`src/rtl/ifu_pkg.sv`:
```
// Shared types and constants for the instruction fetch unit.
package ifu_pkg;

  typedef enum logic [1:0] {
    REQ  = 2'd0,
    WAIT = 2'd1,
    HOLD = 2'd2
  } state_t;

  localparam logic [31:0] NOP_INST         = 32'h0000_0013;
  localparam logic [31:0] RESET_PC_DEFAULT = 32'h8000_0000;

endpackage

```
`src/rtl/inst_fetch_unit.sv`:
```
// Instruction fetch stage: one outstanding memory request, one-entry output register to decode.
// Optional IFU_MISALIGN_CHECK_EN turns a misaligned fetch_pc into a faulting NOP without a memory access.
module inst_fetch_unit
  import ifu_pkg::*;
#(
  parameter int                ADDR_W   = 32,
  parameter logic [ADDR_W-1:0] RESET_PC = ADDR_W'(RESET_PC_DEFAULT)
) (
  input  logic              clk,
  input  logic              rst,
  output logic              mem_req_valid,
  input  logic              mem_req_ready,
  output logic [ADDR_W-1:0] mem_req_addr,
  input  logic              mem_rsp_valid,
  input  logic [31:0]       mem_rsp_data,
  input  logic              mem_rsp_err,
  output logic              out_valid,
  input  logic              out_ready,
  output logic [31:0]       out_inst,
  output logic [ADDR_W-1:0] out_pc,
  output logic              out_fault,
  input  logic              redirect_valid,
  input  logic [ADDR_W-1:0] redirect_pc
);

  state_t            state;
  logic [ADDR_W-1:0] fetch_pc;
  logic              drop;
  logic              misaligned;
  logic              req_fire;

`ifdef IFU_MISALIGN_CHECK_EN
  assign misaligned = |fetch_pc[1:0];
`else
  assign misaligned = 1'b0;
`endif

  assign mem_req_valid = (state == REQ) && !misaligned && !rst;
  assign mem_req_addr  = {fetch_pc[ADDR_W-1:2], 2'b00};
  assign req_fire      = mem_req_valid && mem_req_ready;

  // NOTE: all state, including the output register, lives in one clocked block with
  // non-blocking assignments and a synchronous reset; no combinational next-state copy exists.
  always_ff @(posedge clk) begin
    if (rst) begin
      state     <= REQ;
      fetch_pc  <= RESET_PC;
      drop      <= 1'b0;
      out_valid <= 1'b0;
      out_inst  <= NOP_INST;
      out_pc    <= RESET_PC;
      out_fault <= 1'b0;
    end else begin
      case (state)
        REQ: begin
          if (redirect_valid) begin
            fetch_pc <= redirect_pc;
            if (req_fire) begin
              // The in-flight request now targets a stale PC; discard its response.
              state <= WAIT;
              drop  <= 1'b1;
            end
          end else if (req_fire) begin
            state <= WAIT;
          end else if (misaligned) begin
            out_valid <= 1'b1;
            out_fault <= 1'b1;
            out_inst  <= NOP_INST;
            out_pc    <= fetch_pc;
            state     <= HOLD;
          end
        end
        WAIT: begin
          if (redirect_valid) begin
            fetch_pc <= redirect_pc;
            if (mem_rsp_valid) begin
              drop  <= 1'b0;
              state <= REQ;
            end else begin
              drop <= 1'b1;
            end
          end else if (mem_rsp_valid) begin
            if (drop) begin
              drop  <= 1'b0;
              state <= REQ;
            end else begin
              out_valid <= 1'b1;
              out_inst  <= mem_rsp_data;
              out_pc    <= fetch_pc;
              out_fault <= mem_rsp_err;
              state     <= HOLD;
            end
          end
        end
        HOLD: begin
          // A redirect alongside out_ready still delivers the held instruction.
          if (out_ready || redirect_valid) begin
            out_valid <= 1'b0;
            state     <= REQ;
            fetch_pc  <= redirect_valid ? redirect_pc : out_pc + ADDR_W'(4);
          end
        end
        default: state <= REQ;
      endcase
    end
  end

endmodule

```
`config.mk`:
```
export PLATFORM = asap7
export DESIGN_NAME = inst_fetch_unit
export DESIGN_NICKNAME = d
export VERILOG_FILES = /design/src/rtl/ifu_pkg.sv /design/src/rtl/inst_fetch_unit.sv
export SDC_FILE = /design/constraint.sdc
export NUM_CORES = 1
export LEC_CHECK = 0
export CAP_MARGIN = 5
export CORE_UTILIZATION = 45
export CORNER = BC
export CTS_BUF_LIST = BUFx8_ASAP7_75t_R
export CTS_CLUSTER_DIAMETER = 8
export CTS_CLUSTER_SIZE = 30
export DETAILED_ROUTE_END_ITERATION = 10
export DONT_BUFFER_PORTS = 1
export PLACE_DENSITY = 0.76
export SLEW_MARGIN = 20
export SYNTH_ARGS = -nofsm -noshare
export SYNTH_HDL_FRONTEND = slang
export SYNTH_SLANG_ARGS = --single-unit
```
`constraint.sdc`:
```
# times in ps, capacitances in fF
create_clock -name clk -period 200 [get_ports clk]
set_input_delay 30 -clock clk [delete_from_list [all_inputs] [get_ports clk]]
set_output_delay 30 -clock clk [all_outputs]
set_load 1 [all_outputs]
```
Word-level counts from Yosys, hierarchy flattened
Cells that the tools add are included.
- flip-flop bits (word level): 101
- output and inout port bits: 99
- bits in read-only memories: 0
- latch bits: 0
- logic and storage cells: 56
- bits in writable memories: 0
- memories kept: 0
- multiply operators: 0
- $lt $le $gt $ge: 0
- muxes and demuxes: 22
- $add $sub $neg: 1
- equality and inequality tests: 10
- bitwise logic cells: 2
- shifts and indexed selects: 0
- div/mod/pow operators: 0
- reductions and logical operators: 14
- operators with widths (cell ; number):
    $mux W32 ; 3
    $pmux W32 S2 ; 1
    $add A32 B3 Y32 const B ; 1
    $mux W2 ; 6
    $ne A2 B2 Y1 const B ; 6
    $mux W1 ; 9
    $reduce_and A4 Y1 ; 2
    $pmux W2 S3 ; 1
    $reduce_and A3 Y1 ; 2
    $reduce_bool A2 Y1 ; 3
    $reduce_and A5 Y1 ; 1
    $pmux W1 S2 ; 2
    $ne A3 B3 Y1 const B ; 1
    $eq A2 B1 Y1 const B ; 1
    $eq A2 B2 Y1 const B ; 1
    $logic_and A1 B1 Y1 ; 2
    $logic_not A2 Y1 ; 1
    $ne A2 B1 Y1 const B ; 1
    $not A1 Y1 ; 2
    $reduce_or A2 Y1 ; 1
    $logic_not A1 Y1 ; 1
    $logic_or A1 B1 Y1 ; 1

Logic depth before layout (Yosys ltp)
Gate-level depths: netlist (run 1).
- word-level depth: 6
- mapped depth: 7
- gate-level depth less buffers: 5

Worst setup path after synthesis (run 1)
Ideal clock, no wire load.
- path kind: reg-to-reg
- start: register out_pc[2]
- end: register fetch_pc[25]
- arrival: 197.9 ps
- setup slack: -13.1 ps
- library setup time: 15.2 ps
- cell stages (with the launch flop): 8
- data required time: 184.8 ps
- path buffers: 2
- cell sequence: DFFHQNx1 > OR4x2 > OR3x1 > BUFx6f > BUFx6f > OR4x1 > OA211x2 > OAI21x1
- cells in the longest elaborated chain, start to end: 4
- ends and longest elaborated chain (element ; RTL line ; source):
    start, declared ; inst_fetch_unit.sv:20 ; output logic [ADDR_W-1:0] out_pc,
    start signal, assigned ; inst_fetch_unit.sv:69 ; out_pc <= fetch_pc;
    start signal, assigned ; inst_fetch_unit.sv:89 ; out_pc <= fetch_pc;
    $add A32 B3 Y32 ; inst_fetch_unit.sv:100 ; fetch_pc <= redirect_valid ? redirect_pc : out_pc + ADDR_W'(4);
    $mux W32 ; inst_fetch_unit.sv:100 ;
    $mux W32 ; inst_fetch_unit.sv:97 ; if (out_ready || redirect_valid) begin
    $pmux W32 S2 ; inst_fetch_unit.sv:54 ; case (state)
    end signal, assigned ; inst_fetch_unit.sv:57 ; fetch_pc <= redirect_pc;
    end signal, assigned ; inst_fetch_unit.sv:75 ; fetch_pc <= redirect_pc;
    end signal, assigned ; inst_fetch_unit.sv:100 ;
    end, declared ; inst_fetch_unit.sv:27 ; logic [ADDR_W-1:0] fetch_pc;
No other way between the ends. The select of a mux whose other input is x is not followed.
A chain may end at the register's enable or synchronous reset.

Worst setup path in the final report (run 1)
- start: register out_pc[12]
- end: register fetch_pc[29]
Same word-level chain as after synthesis.

==> results.rst, run 1 <==
.. list-table::
   :header-rows: 1

   * - Metric
     - Value
   * - Top-level port count
     - 170
   * - TritonCTS clock tree
     - done
   * - Number of iterations in the first detailed-routing pass
     - 4
   * - Synth Area per Inst
     - 0.123 um2
   * - Share of layout cells above drive strength 1
     - 0.385
   * - Core footprint
     - 164 um2
   * - Via Count
     - 5,528
   * - RSZ-0062 raised after global routing
     - no
   * - Final min period
     - 197 ps
   * - Count of routing violations after the opening detailed-route iteration
     - 154
   * - DP Cell Count
     - 682
   * - Die Area
     - 223 um2
   * - Global router's overall resource usage
     - 0.0977
   * - Initial core utilization
     - 0.460
   * - Max-slew violation total from the final report
     - 0
   * - Syn-to-layout area delta
     - 7.30%
   * - Global-route wire length before repair
     - 2760 um
   * - Number of endpoints with negative hold slack in the final report
     - 0
   * - Result of the run
     - finished, final reports clean
   * - Number of nets with antenna violations after detailed routing
     - 0
   * - Clock Skews
     - 3.11 ps
   * - Number of buffers created by CTS
     - 9
   * - CP Data Arrival Time
     - 238 ps
   * - Maximum capacitance violations
     - 0
   * - Most common flop cell mapped by yosys
     - DFFHQNx1_ASAP7_75t_R
   * - Proportion of register bits with asynchronous set or reset after synthesis
     - 0
   * - Post-synth cell types
     - 33
   * - Sum of net half-perimeters after detailed placement
     - 1350 um
   * - Vertical extent of the die
     - 14.9 um
   * - Number of synthesized register bits
     - 101
   * - Final-report setup violation count
     - 0
   * - Number of instances in the synthesized netlist
     - 613
   * - Largest net degree at the start of global routing
     - 36
   * - Total power consumption of the routed design
     - 1.55 mW
   * - Actual slew at the worst max-slew pin
     - 93.1 ps
   * - Critical Path Fanout Max
     - 11
   * - Final clock period utilization by the worst path
     - 0.987
   * - Hold slack final
     - 1.81 ps
   * - Buffers from clock root to sink, at most
     - 2
   * - X dimension of the die
     - 14.9 um
   * - Antenna cell count
     - 0
   * - Type of the worst setup path
     - flip-flop to flip-flop
   * - Most common cell in the synthesized netlist
     - INVx1_ASAP7_75t_R
   * - Number of DRC violations after detailed routing
     - 0
   * - Clk slew on worst S/H paths
     - 15 ps
   * - Number of global-route vias before repair
     - 5,024
   * - Detail-routed net length per standard cell
     - 2.55 um
   * - Root buffer selected by CTS
     - BUFx8_ASAP7_75t_R
   * - Site row count
     - 47
   * - Share of the synthesized area in the top cell type
     - 0.391
   * - Deepest level of the CTS H-tree
     - 3
   * - Later-pin clock latency in the skew report
     - 43 ps
   * - Pwr/cell area
     - 19,100 nW/um2
   * - Summed instance area of the synthesized netlist
     - 75.3 um2
   * - Endpoint kind of the worst setup timing path
     - flip-flop
   * - Via density per instance
     - 7.71
   * - Normalized max-slew margin
     - 0.709
   * - Dominant cells by area after synthesis
     - DFFHQNx1_ASAP7_75t_R (39%), OA211x2_ASAP7_75t_R (13%), BUFx2_ASAP7_75t_R (6.7%), INVx1_ASAP7_75t_R (6.2%), NAND2x1_ASAP7_75t_R (6.2%)
   * - Overflow after GRT
     - 0
   * - Library cell occupying the most area in the post-synthesis netlist
     - DFFHQNx1_ASAP7_75t_R
   * - Number of cells on the worst reg-to-reg path
     - 6
   * - Kind of start point of the critical path
     - flip-flop
   * - Count of non-filler cells in the finished layout
     - 717
   * - Ranking of synthesized cells by instance count
     - INVx1_ASAP7_75t_R (106), DFFHQNx1_ASAP7_75t_R (101), OA211x2_ASAP7_75t_R (87)
   * - Worst hold stages
     - 3
   * - Worst IR drop on VDD
     - 5.23 mV
   * - Class of the worst hold path
     - input port to flip-flop
   * - Top achievable clock speed
     - 5060 MHz
   * - Total wire length
     - 1830 um
   * - Share of synthesized area occupied by flip-flops and latches
     - 0.391
   * - Count of nets after finishing
     - 689
   * - Req. time, crit path
     - 240 ps
   * - CTS Sinks
     - 101
   * - Total leakage power
     - 54.7 nW
   * - Global placement routability congestion
     - 0.545
   * - Number of buffer cells added on primary ports
     - 0
   * - Yosys synthesis warning count
     - 1
-- cells in the final DEF (no fill, tap or decap), types with 3 or more instances in the layout --
cell type / netlist / layout
INVx1_ASAP7_75t_R: 106 / 106
DFFHQNx1_ASAP7_75t_R: 101 / 101
OA211x2_ASAP7_75t_R: 87 / 87
NAND2x1_ASAP7_75t_R: 53 / 53
BUFx3_ASAP7_75t_R: 3 / 48
OR2x2_ASAP7_75t_R: 38 / 38
OR3x1_ASAP7_75t_R: 24 / 23
AO21x1_ASAP7_75t_R: 20 / 20
OR4x1_ASAP7_75t_R: 16 / 16
BUFx2_ASAP7_75t_R: 69 / 13
AOI211x1_ASAP7_75t_R: 11 / 11
OAI21x1_ASAP7_75t_R: 10 / 10
BUFx8_ASAP7_75t_R: 0 / 10
OA21x2_ASAP7_75t_R: 9 / 9
AND3x1_ASAP7_75t_R: 7 / 7
XNOR2x2_ASAP7_75t_R: 7 / 7
BUFx6f_ASAP7_75t_R: 3 / 7
NOR2x1_ASAP7_75t_R: 6 / 6
AO32x1_ASAP7_75t_R: 5 / 5
AOI21x1_ASAP7_75t_R: 5 / 5
AND2x2_ASAP7_75t_R: 6 / 5
OR5x1_ASAP7_75t_R: 4 / 4
AOI221x1_ASAP7_75t_R: 4 / 4
OA33x2_ASAP7_75t_R: 3 / 3
AO221x1_ASAP7_75t_R: 3 / 3
-- state kept, by name, summed over array words and instances, names as in the netlist --
name and count:
out_fault 1, state 2, out_inst 32, out_pc 32, drop 1, out_valid 1
fetch_pc 32
-- logic make-up (layout without fill, tap and decap cells) --
family | count (synthesis) | in the layout | synth area share
compound gates | 159 | 159 | 0.254
xor+xnor | 9 | 9 | 0.0196
buf+inv | 181 | 190 | 0.138
flops | 101 | 101 | 0.391
other cells | 1 | 2 | 0.000581
simple gates | 162 | 162 | 0.197
-- what timing repair did --
action,in CTS,in global routing
pin swaps,0,4
setup buffers,1,5
hold buffers,12,1
endpoints found under the hold margin,24,1
endpoints found under the setup margin,1,3
resized for setup,0,1
-- routing by layer --
metal  vias to the layer above  share of wire  track usage  wire length, um
M1                        2047              -            -                -
M4                          94           0.16       0.0609              286
M7                           -              0            0                0
M2                        2905           0.35        0.208              638
M5                           2          0.045       0.0309               83
M6                           0              0            0                0
M3                         480           0.45        0.181              821
-- worst paths after layout --
kind	start	to	slack, ps
worst max-delay path	out_pc[12]$_SDFFE_PP0P_	fetch_pc[29]$_SDFFE_PP0P_	3
worst min-delay path	redirect_valid	state[1]$_SDFFE_PP0P_	2
worst max register to register	out_pc[12]$_SDFFE_PP0P_	fetch_pc[29]$_SDFFE_PP0P_	3
worst min register to register	fetch_pc[8]$_SDFFE_PP0P_	fetch_pc[8]$_SDFFE_PP0P_	41
-- report_power, final --
| group | internal [mW] | switching (mW) | leakage, nW |
|---|---|---|---|
| clock | 0.242 | 0.277 | 1.83 |
| combinational | 0.0924 | 0.106 | 36.6 |
| sequential | 0.808 | 0.0207 | 16.3 |
-- per-stage QoR --
step / area (um2) / util / setup TNS (ps) / setup WS, ps
2_1_floorplan: 75.5 / - / -39.8 / -12.8
3_3_place_gp: 77.1 / 0.470 / -0.547 / -0.547
3_5_place_dp: 77.1 / 0.470 / -4.76 / -2.77
4_1_cts: 80.2 / 0.490 / 0 / 3.69
5_1_grt: 80.8 / 0.493 / 0 / 0.233
6_report: 80.8 / 0.493 / 0 / 2.54
-- worst max-delay path, stage by stage (launching register included) --
cell,delay [ps]
DFFHQNx1_ASAP7_75t_R,40
OR4x1_ASAP7_75t_R,33
OR3x1_ASAP7_75t_R,27
BUFx6f_ASAP7_75t_R,18
OR4x1_ASAP7_75t_R,30
OA211x2_ASAP7_75t_R,28
OA21x2_ASAP7_75t_R,17
-- cell type report --
| class | count | area [um2] |
|---|---|---|
| Tap cell | 94 | 2.74 |
| Clock buffer | 10 | 1.75 |
| Fill cell | 823 | 83.0 |
| Inverter | 106 | 4.64 |
| Clock inverter | 6 | 0.452 |
| Multi-Input combinational cell | 330 | 35.5 |
| Timing Repair Buffer | 68 | 6.17 |
| Tie cell | 2 | 0.0875 |
| Sequential cell | 101 | 29.5 |
Note: power is estimated with default switching activity, not from simulation.
==> run 2: changes to the inputs <==
--- a/config.mk
+++ b/config.mk
@@ -6,14 +6,14 @@
 export NUM_CORES = 1
 export LEC_CHECK = 0
 export CAP_MARGIN = 5
-export CORE_UTILIZATION = 45
+export CORE_UTILIZATION = 55
 export CORNER = BC
 export CTS_BUF_LIST = BUFx8_ASAP7_75t_R
 export CTS_CLUSTER_DIAMETER = 8
 export CTS_CLUSTER_SIZE = 30
 export DETAILED_ROUTE_END_ITERATION = 10
 export DONT_BUFFER_PORTS = 1
-export PLACE_DENSITY = 0.76
+export PLACE_DENSITY = 0.88
 export SLEW_MARGIN = 20
 export SYNTH_ARGS = -nofsm -noshare
 export SYNTH_HDL_FRONTEND = slang
==> run 2 against run 1 <==
  * Routed wire length decreased by 4.2%
  * Clock power increased by 8.1%
  * Non-clock buffer count decreased by 3
  * Largest cell class unchanged
  * Die area decreased by 16%
  * Clock skew increased by 0.085 ps
  * Register-to-register slack about the same
  * Sequential power about the same
  * Hold slack got worse by 1.2 ps
  * Fmax decreased by 0.24%
  * Sequential share of layout area about the same
  * Combinational power about the same
==> results.rst, run 2 (synthesis gave the netlist of run 1 again) <==
.. list-table::
   :header-rows: 1

   * - Metric
     - Value
   * - Type of the worst setup path
     - flip-flop to flip-flop
   * - Final clock period utilization by the worst path
     - 0.990
   * - Overflow after GRT
     - 0
   * - Top achievable clock speed
     - 5050 MHz
   * - Via density per instance
     - 7.98
   * - Max-slew violation total from the final report
     - 0
   * - Site row count
     - 43
   * - Req. time, crit path
     - 231 ps
   * - Initial core utilization
     - 0.556
   * - Worst hold path startpoint
     - redirect_pc[19]
   * - Number of nets with antenna violations after detailed routing
     - 0
   * - Highest-count cells in the layout ignoring fill and taps
     - INVx1_ASAP7_75t_R (106), DFFHQNx1_ASAP7_75t_R (101), OA211x2_ASAP7_75t_R (87)
   * - Syn-to-layout area delta
     - 7.24%
   * - Global router's overall resource usage
     - 0.110
   * - Maximum capacitance violations
     - 0
   * - Post-Place Setup Slack
     - -0.981 ps
   * - TritonCTS clock tree
     - done
   * - Core footprint
     - 135 um2
   * - Final-report setup violation count
     - 0
   * - Clock Skews
     - 3.19 ps
   * - Count of non-filler cells in the finished layout
     - 706
   * - Top-level port count
     - 170
   * - Number of iterations in the first detailed-routing pass
     - 4
   * - Clk slew on worst S/H paths
     - 15 ps
   * - Total leakage power
     - 55.1 nW
   * - Share of layout cells above drive strength 1
     - 0.382
   * - Cell-by-cell listing of the critical path
     - OR4x2, OR3x1, BUFx6f, BUFx6f, OA21x2, OR3x1, AOI221x1
   * - Post-layout utilization of the core
     - 0.596
   * - Buffers from clock root to sink, at most
     - 2
   * - Kind of start point of the critical path
     - flip-flop
   * - Endpoint kind of the worst setup timing path
     - flip-flop
   * - Number of buffer cells added on primary ports
     - 0
   * - Number of endpoints with negative hold slack in the final report
     - 0
   * - Area of all placed cells without fillers
     - 80.7 um2
   * - Reg-to-Reg End
     - fetch_pc[17]$_SDFFE_PP0P_
   * - Total power consumption of the routed design
     - 1.59 mW
   * - Pwr/cell area
     - 19,700 nW/um2
   * - Critical Path Fanout Max
     - 6
   * - Crit path buffers/inverters
     - 2
   * - Slowest library cell on the worst path
     - DFFHQNx1_ASAP7_75t_R
   * - Most frequent standard cell in the layout excluding fill and tap cells
     - INVx1_ASAP7_75t_R
   * - Final min period
     - 198 ps
   * - Hold slack final
     - 0.602 ps
   * - Slack of the worst reg-to-reg path
     - 2 ps
   * - Die Area
     - 188 um2
   * - Number of cells on the worst reg-to-reg path
     - 7
   * - Count of routing violations after the opening detailed-route iteration
     - 222
   * - Number of buffers created by CTS
     - 9
   * - Worst IR drop on VDD
     - 7.41 mV
   * - M2 usage
     - 0.226
   * - Root buffer selected by CTS
     - BUFx8_ASAP7_75t_R
   * - Grt M3 use
     - 0.212
   * - RSZ-0062 raised after global routing
     - yes
   * - Via Count
     - 5,631
   * - Setup TNS
     - 0 ps
   * - Vertical extent of the die
     - 13.7 um
   * - Count of fill cells added during filler insertion
     - 632
   * - Result of the run
     - finished, final reports clean
   * - Largest net degree at the start of global routing
     - 44
   * - Antenna cell count
     - 0
   * - Largest delay share family, worst path
     - simple AND/OR/NAND/NOR gates
   * - Worst hold stages
     - 3
   * - End point of the worst hold path
     - fetch_pc[19]$_SDFFE_PP0P_
   * - Placed cell area
     - 76.9 um2
   * - X dimension of the die
     - 13.7 um
   * - CP Data Arrival Time
     - 229 ps
   * - Layer carrying the most global-route usage
     - M2
   * - Maximum cell stage delay along the critical path
     - 39 ps
   * - Least setup slack across all paths after layout
     - 2.06 ps
   * - Sum of net half-perimeters after detailed placement
     - 1290 um
   * - Deepest level of the CTS H-tree
     - 3
   * - Count of nets after finishing
     - 686
   * - Actual slew at the worst max-slew pin
     - 95.0 ps
   * - Number of global-route vias before repair
     - 5,130
   * - M4 global-route usage
     - 0.0562
   * - DP Cell Count
     - 674
   * - Detail-routed net length per standard cell
     - 2.48 um
   * - Later-pin clock latency in the skew report
     - 43 ps
   * - Global-route wire length before repair
     - 2660 um
   * - Launching point of the worst reg2reg path
     - out_pc[4]$_SDFFE_PP0P_
   * - Number of DRC violations after detailed routing
     - 0
   * - CTS Sinks
     - 101
   * - Registers with the highest flip-flop counts
     - fetch_pc: 32 flops, out_inst: 32 flops, out_pc: 32 flops
   * - Class of the worst hold path
     - input port to flip-flop
   * - Normalized max-slew margin
     - 0.703
   * - Crit. path cell count
     - 7
   * - Global placement routability congestion
     - 0.589
   * - Total wire length
     - 1750 um
==> run 2: cell types whose count changed in the layout (fill, tap and decap cells not counted), sizes merged <==
| cell | before | now |
|---|---|---|
| INV | 112 | 110 |
| BUF | 78 | 77 |
==> run 2: worst max path at each step <==
stage	start	slack [ps]	endpoint
final	out_pc[4]$_SDFFE_PP0P_	2	fetch_pc[17]$_SDFFE_PP0P_
after global routing	out_pc[3]$_SDFFE_PP0P_	-4	fetch_pc[17]$_SDFFE_PP0P_
after detailed placement	out_pc[5]$_SDFFE_PP0P_	-1	fetch_pc[29]$_SDFFE_PP0P_
after floorplan	out_pc[2]$_SDFFE_PP0P_	-13	fetch_pc[25]$_SDFFE_PP0P_
after global placement	out_pc[5]$_SDFFE_PP0P_	0.9	fetch_pc[29]$_SDFFE_PP0P_
after CTS	out_pc[2]$_SDFFE_PP0P_	1	fetch_pc[29]$_SDFFE_PP0P_
==> run 2: final cells by class <==
type / count / area (um2) / area share
Clock buffer: 12 / 2.10 / 0.0260
Clock inverter: 4 / 0.365 / 0.00451
Inverter: 106 / 4.64 / 0.0574
Multi-Input combinational cell: 330 / 35.5 / 0.440
Sequential cell: 101 / 29.5 / 0.365
Tap cell: 86 / 2.51 / 0.0311
Tie cell: 2 / 0.0875 / 0.00108
Timing Repair Buffer: 65 / 6.09 / 0.0755
==> run 2: worst min-delay path, delay by kind of cell <==
family | cells | cell delay, ps
and+or+nand+nor | 1 | 6
AOI/OAI and AO/OA | 2 | 19
==> run 2: report_power, final <==
group	internal (mW)	switching (mW)	total (mW)
combinational	0.0921	0.105	0.197
clock	0.284	0.276	0.561
sequential	0.808	0.0212	0.830
total	1.19	0.402	1.59
==> run 2: layer usage <==
metal | routed length, um | part of all wire | vias up
M7 | 0 | 0 | -
M6 | 1 | 0.00057 | 0
M5 | 108 | 0.062 | 6
M4 | 266 | 0.15 | 109
M3 | 798 | 0.46 | 548
M2 | 578 | 0.33 | 2928
M1 | - | - | 2040
==> run 2: what timing repair did <==
action	CTS	global route
pin swaps	0	9
resized for setup	0	1
hold endpoints to repair	24	1
setup endpoints to repair	1	7
hold buffers	10	1
setup buffers	2	2
gates cloned	0	1
==> run 3: changes to the inputs <==
--- a/config.mk
+++ b/config.mk
@@ -13,6 +13,7 @@
 export CTS_CLUSTER_SIZE = 30
 export DETAILED_ROUTE_END_ITERATION = 10
 export DONT_BUFFER_PORTS = 1
+export MAX_ROUTING_LAYER = M5
 export PLACE_DENSITY = 0.88
 export SLEW_MARGIN = 20
 export SYNTH_ARGS = -nofsm -noshare
==> run 3 against run 2 <==
  * First-iteration DRC count grew 11%
  * Global-route usage grew 3.7 points
  * Design area shrank 0.40%
  * Via count shrank 1.6%
  * Register-to-register slack is essentially flat
  * Utilization shrank 0.24 points
  * Die area is the same
  * Critical path type unchanged
  * Largest cell class unchanged
  * Largest power group unchanged
==> results.rst, run 3 (synthesis gave the netlist of run 1 again) <==
.. list-table::
   :header-rows: 1

   * - Metric
     - Value
   * - Number of buffer cells added on primary ports
     - 0
   * - Total power consumption of the routed design
     - 1.55 mW
   * - Critical Path Fanout Max
     - 12
   * - Most frequent standard cell in the layout excluding fill and tap cells
     - INVx1_ASAP7_75t_R
   * - X dimension of the die
     - 13.7 um
   * - Maximum capacitance violations
     - 0
   * - Cell-by-cell listing of the critical path
     - OR4x2, OR3x1, BUFx6f, BUFx6f, OA21x2, OR3x1, AOI221x1
   * - CP Data Arrival Time
     - 228 ps
   * - Maximum cell stage delay along the critical path
     - 39 ps
   * - Kind of start point of the critical path
     - flip-flop
   * - Req. time, crit path
     - 230 ps
   * - Count of non-filler cells in the finished layout
     - 704
   * - Count of nets after finishing
     - 685
   * - Vertical extent of the die
     - 13.7 um
   * - Crit. path cell count
     - 7
   * - Launching point of the worst reg2reg path
     - out_pc[2]$_SDFFE_PP0P_
   * - Root buffer selected by CTS
     - BUFx8_ASAP7_75t_R
   * - Type of the worst setup path
     - flip-flop to flip-flop
   * - Total wire length
     - 1760 um
   * - Core footprint
     - 135 um2
   * - Highest-count cells in the layout ignoring fill and taps
     - INVx1_ASAP7_75t_R (106), DFFHQNx1_ASAP7_75t_R (101), OA211x2_ASAP7_75t_R (87)
   * - Slowest library cell on the worst path
     - DFFHQNx1_ASAP7_75t_R
   * - Actual slew at the worst max-slew pin
     - 94.8 ps
   * - Overflow after GRT
     - 0
   * - Global router's overall resource usage
     - 0.147
   * - Final-report setup violation count
     - 0
   * - Normalized max-slew margin
     - 0.704
   * - TritonCTS clock tree
     - done
   * - Number of iterations in the first detailed-routing pass
     - 4
   * - Number of nets with antenna violations after detailed routing
     - 0
   * - Die Area
     - 188 um2
   * - Initial core utilization
     - 0.556
   * - Number of endpoints with negative hold slack in the final report
     - 0
   * - Result of the run
     - finished, final reports clean
   * - Sequential cell area
     - 29.5 um2
   * - Number of global-route vias before repair
     - 5,116
   * - Syn-to-layout area delta
     - 6.82%
   * - Share of layout cells above drive strength 1
     - 0.380
   * - Reg-to-Reg End
     - fetch_pc[17]$_SDFFE_PP0P_
   * - CTS Sinks
     - 101
   * - Top-level port count
     - 170
   * - Registers with the highest flip-flop counts
     - fetch_pc: 32 flops, out_inst: 32 flops, out_pc: 32 flops
   * - RSZ-0062 raised after global routing
     - yes
   * - Via Count
     - 5,539
   * - Slack of the worst reg-to-reg path
     - 2 ps
   * - Global placement routability congestion
     - 0.651
   * - Number of DRC violations after detailed routing
     - 0
   * - Largest net degree at the start of global routing
     - 44
   * - Antenna cell count
     - 0
   * - Total leakage power
     - 54.8 nW
   * - Largest delay share family, worst path
     - simple AND/OR/NAND/NOR gates
   * - Later-pin clock latency in the skew report
     - 43 ps
   * - Deepest level of the CTS H-tree
     - 3
   * - Via density per instance
     - 7.87
   * - Top achievable clock speed
     - 5050 MHz
   * - Buffers from clock root to sink, at most
     - 2
   * - Crit path buffers/inverters
     - 2
   * - Capturing element of the worst setup path
     - fetch_pc[17]$_SDFFE_PP0P_
   * - Worst IR drop on VDD
     - 6.89 mV
   * - Sum of net half-perimeters after detailed placement
     - 1300 um
   * - Endpoint kind of the worst setup timing path
     - flip-flop
   * - Post-layout utilization of the core
     - 0.594
   * - Global-route wire length before repair
     - 2710 um
   * - Class of the worst hold path
     - input port to flip-flop
   * - Max-slew violation total from the final report
     - 0
   * - Detail-routed net length per standard cell
     - 2.50 um
   * - Clk slew on worst S/H paths
     - 15 ps
   * - Number of buffers created by CTS
     - 9
   * - Setup crit start
     - out_pc[2]$_SDFFE_PP0P_
   * - Count of fill cells added during filler insertion
     - 627
   * - Count of routing violations after the opening detailed-route iteration
     - 246
   * - Area of the multi-input gates
     - 35.5 um2
   * - Site row count
     - 43
   * - DP Cell Count
     - 674
   * - Number of cells on the worst reg-to-reg path
     - 7
   * - Clock Skews
     - 2.88 ps
   * - Final clock period utilization by the worst path
     - 0.991
   * - Final min period
     - 198 ps
   * - Pwr/cell area
     - 19,200 nW/um2
## run 3: metrics by stage
stage                     area, um2  setup slack (ps)  TNS (ps)  hold slack (ps)
after detailed placement       76.9            -0.523    -0.523             29.2
after CTS                      80.1              2.27         0            0.454
final                          80.4              1.86         0             1.28
after global routing           80.4             -2.17     -3.22           0.0386
after floorplan                75.5             -12.8     -39.8             37.3
after global placement         76.9             0.813         0             29.5
## run 3: layout make-up
class	instances	area share
tap	86	0.0312
tie	2	0.00109
inverter	106	0.0577
sequential	101	0.366
timing repair buffer	64	0.0751
clock buffer	11	0.0239
multi-input combinational	330	0.441
clock inverter	4	0.00344
## run 3: repair_timing
item | CTS | global route
gates resized for setup | 0 | 1
endpoints found under the hold margin | 24 | 0
setup buffers | 2 | 3
endpoints found under the setup margin | 1 | 9
hold buffers | 10 | 0
pin swaps | 0 | 3
## run 3: worst min-delay path by stage
stage	start	end	slack [ps]	depth (start not counted)
after floorplan	mem_rsp_valid	state[0]$_SDFFE_PP0P_	37	2
after global placement	rst	fetch_pc[15]$_SDFFE_PP0P_	29	1
after detailed placement	rst	fetch_pc[27]$_SDFFE_PP0P_	29	1
after CTS	redirect_pc[25]	fetch_pc[25]$_SDFFE_PP0P_	0.5	3
after global routing	mem_req_ready	state[0]$_SDFFE_PP0P_	0.04	3
final	mem_req_ready	state[0]$_SDFFE_PP0P_	1	3
## run 3: power by group
part	total [mW]	switching [mW]	internal (mW)	leakage, nW
logic	0.196	0.105	0.0915	36.6
clock network	0.521	0.264	0.257	1.85
registers	0.830	0.0213	0.809	16.3
## run 3: tightest hold or removal path: cells and delay by family
kind               cells  cell delay [ps]
AOI/OAI and AO/OA      1                6
and+or+nand+nor        2               19
## run 3: layer usage
layer	GRT usage	routed length [um]	up-vias
M4	0.0579	249	106
M5	0.0443	102	0
M3	0.216	811	495
M7	-	0	-
M2	0.235	596	2901
M1	-	-	2037
M6	-	0	0
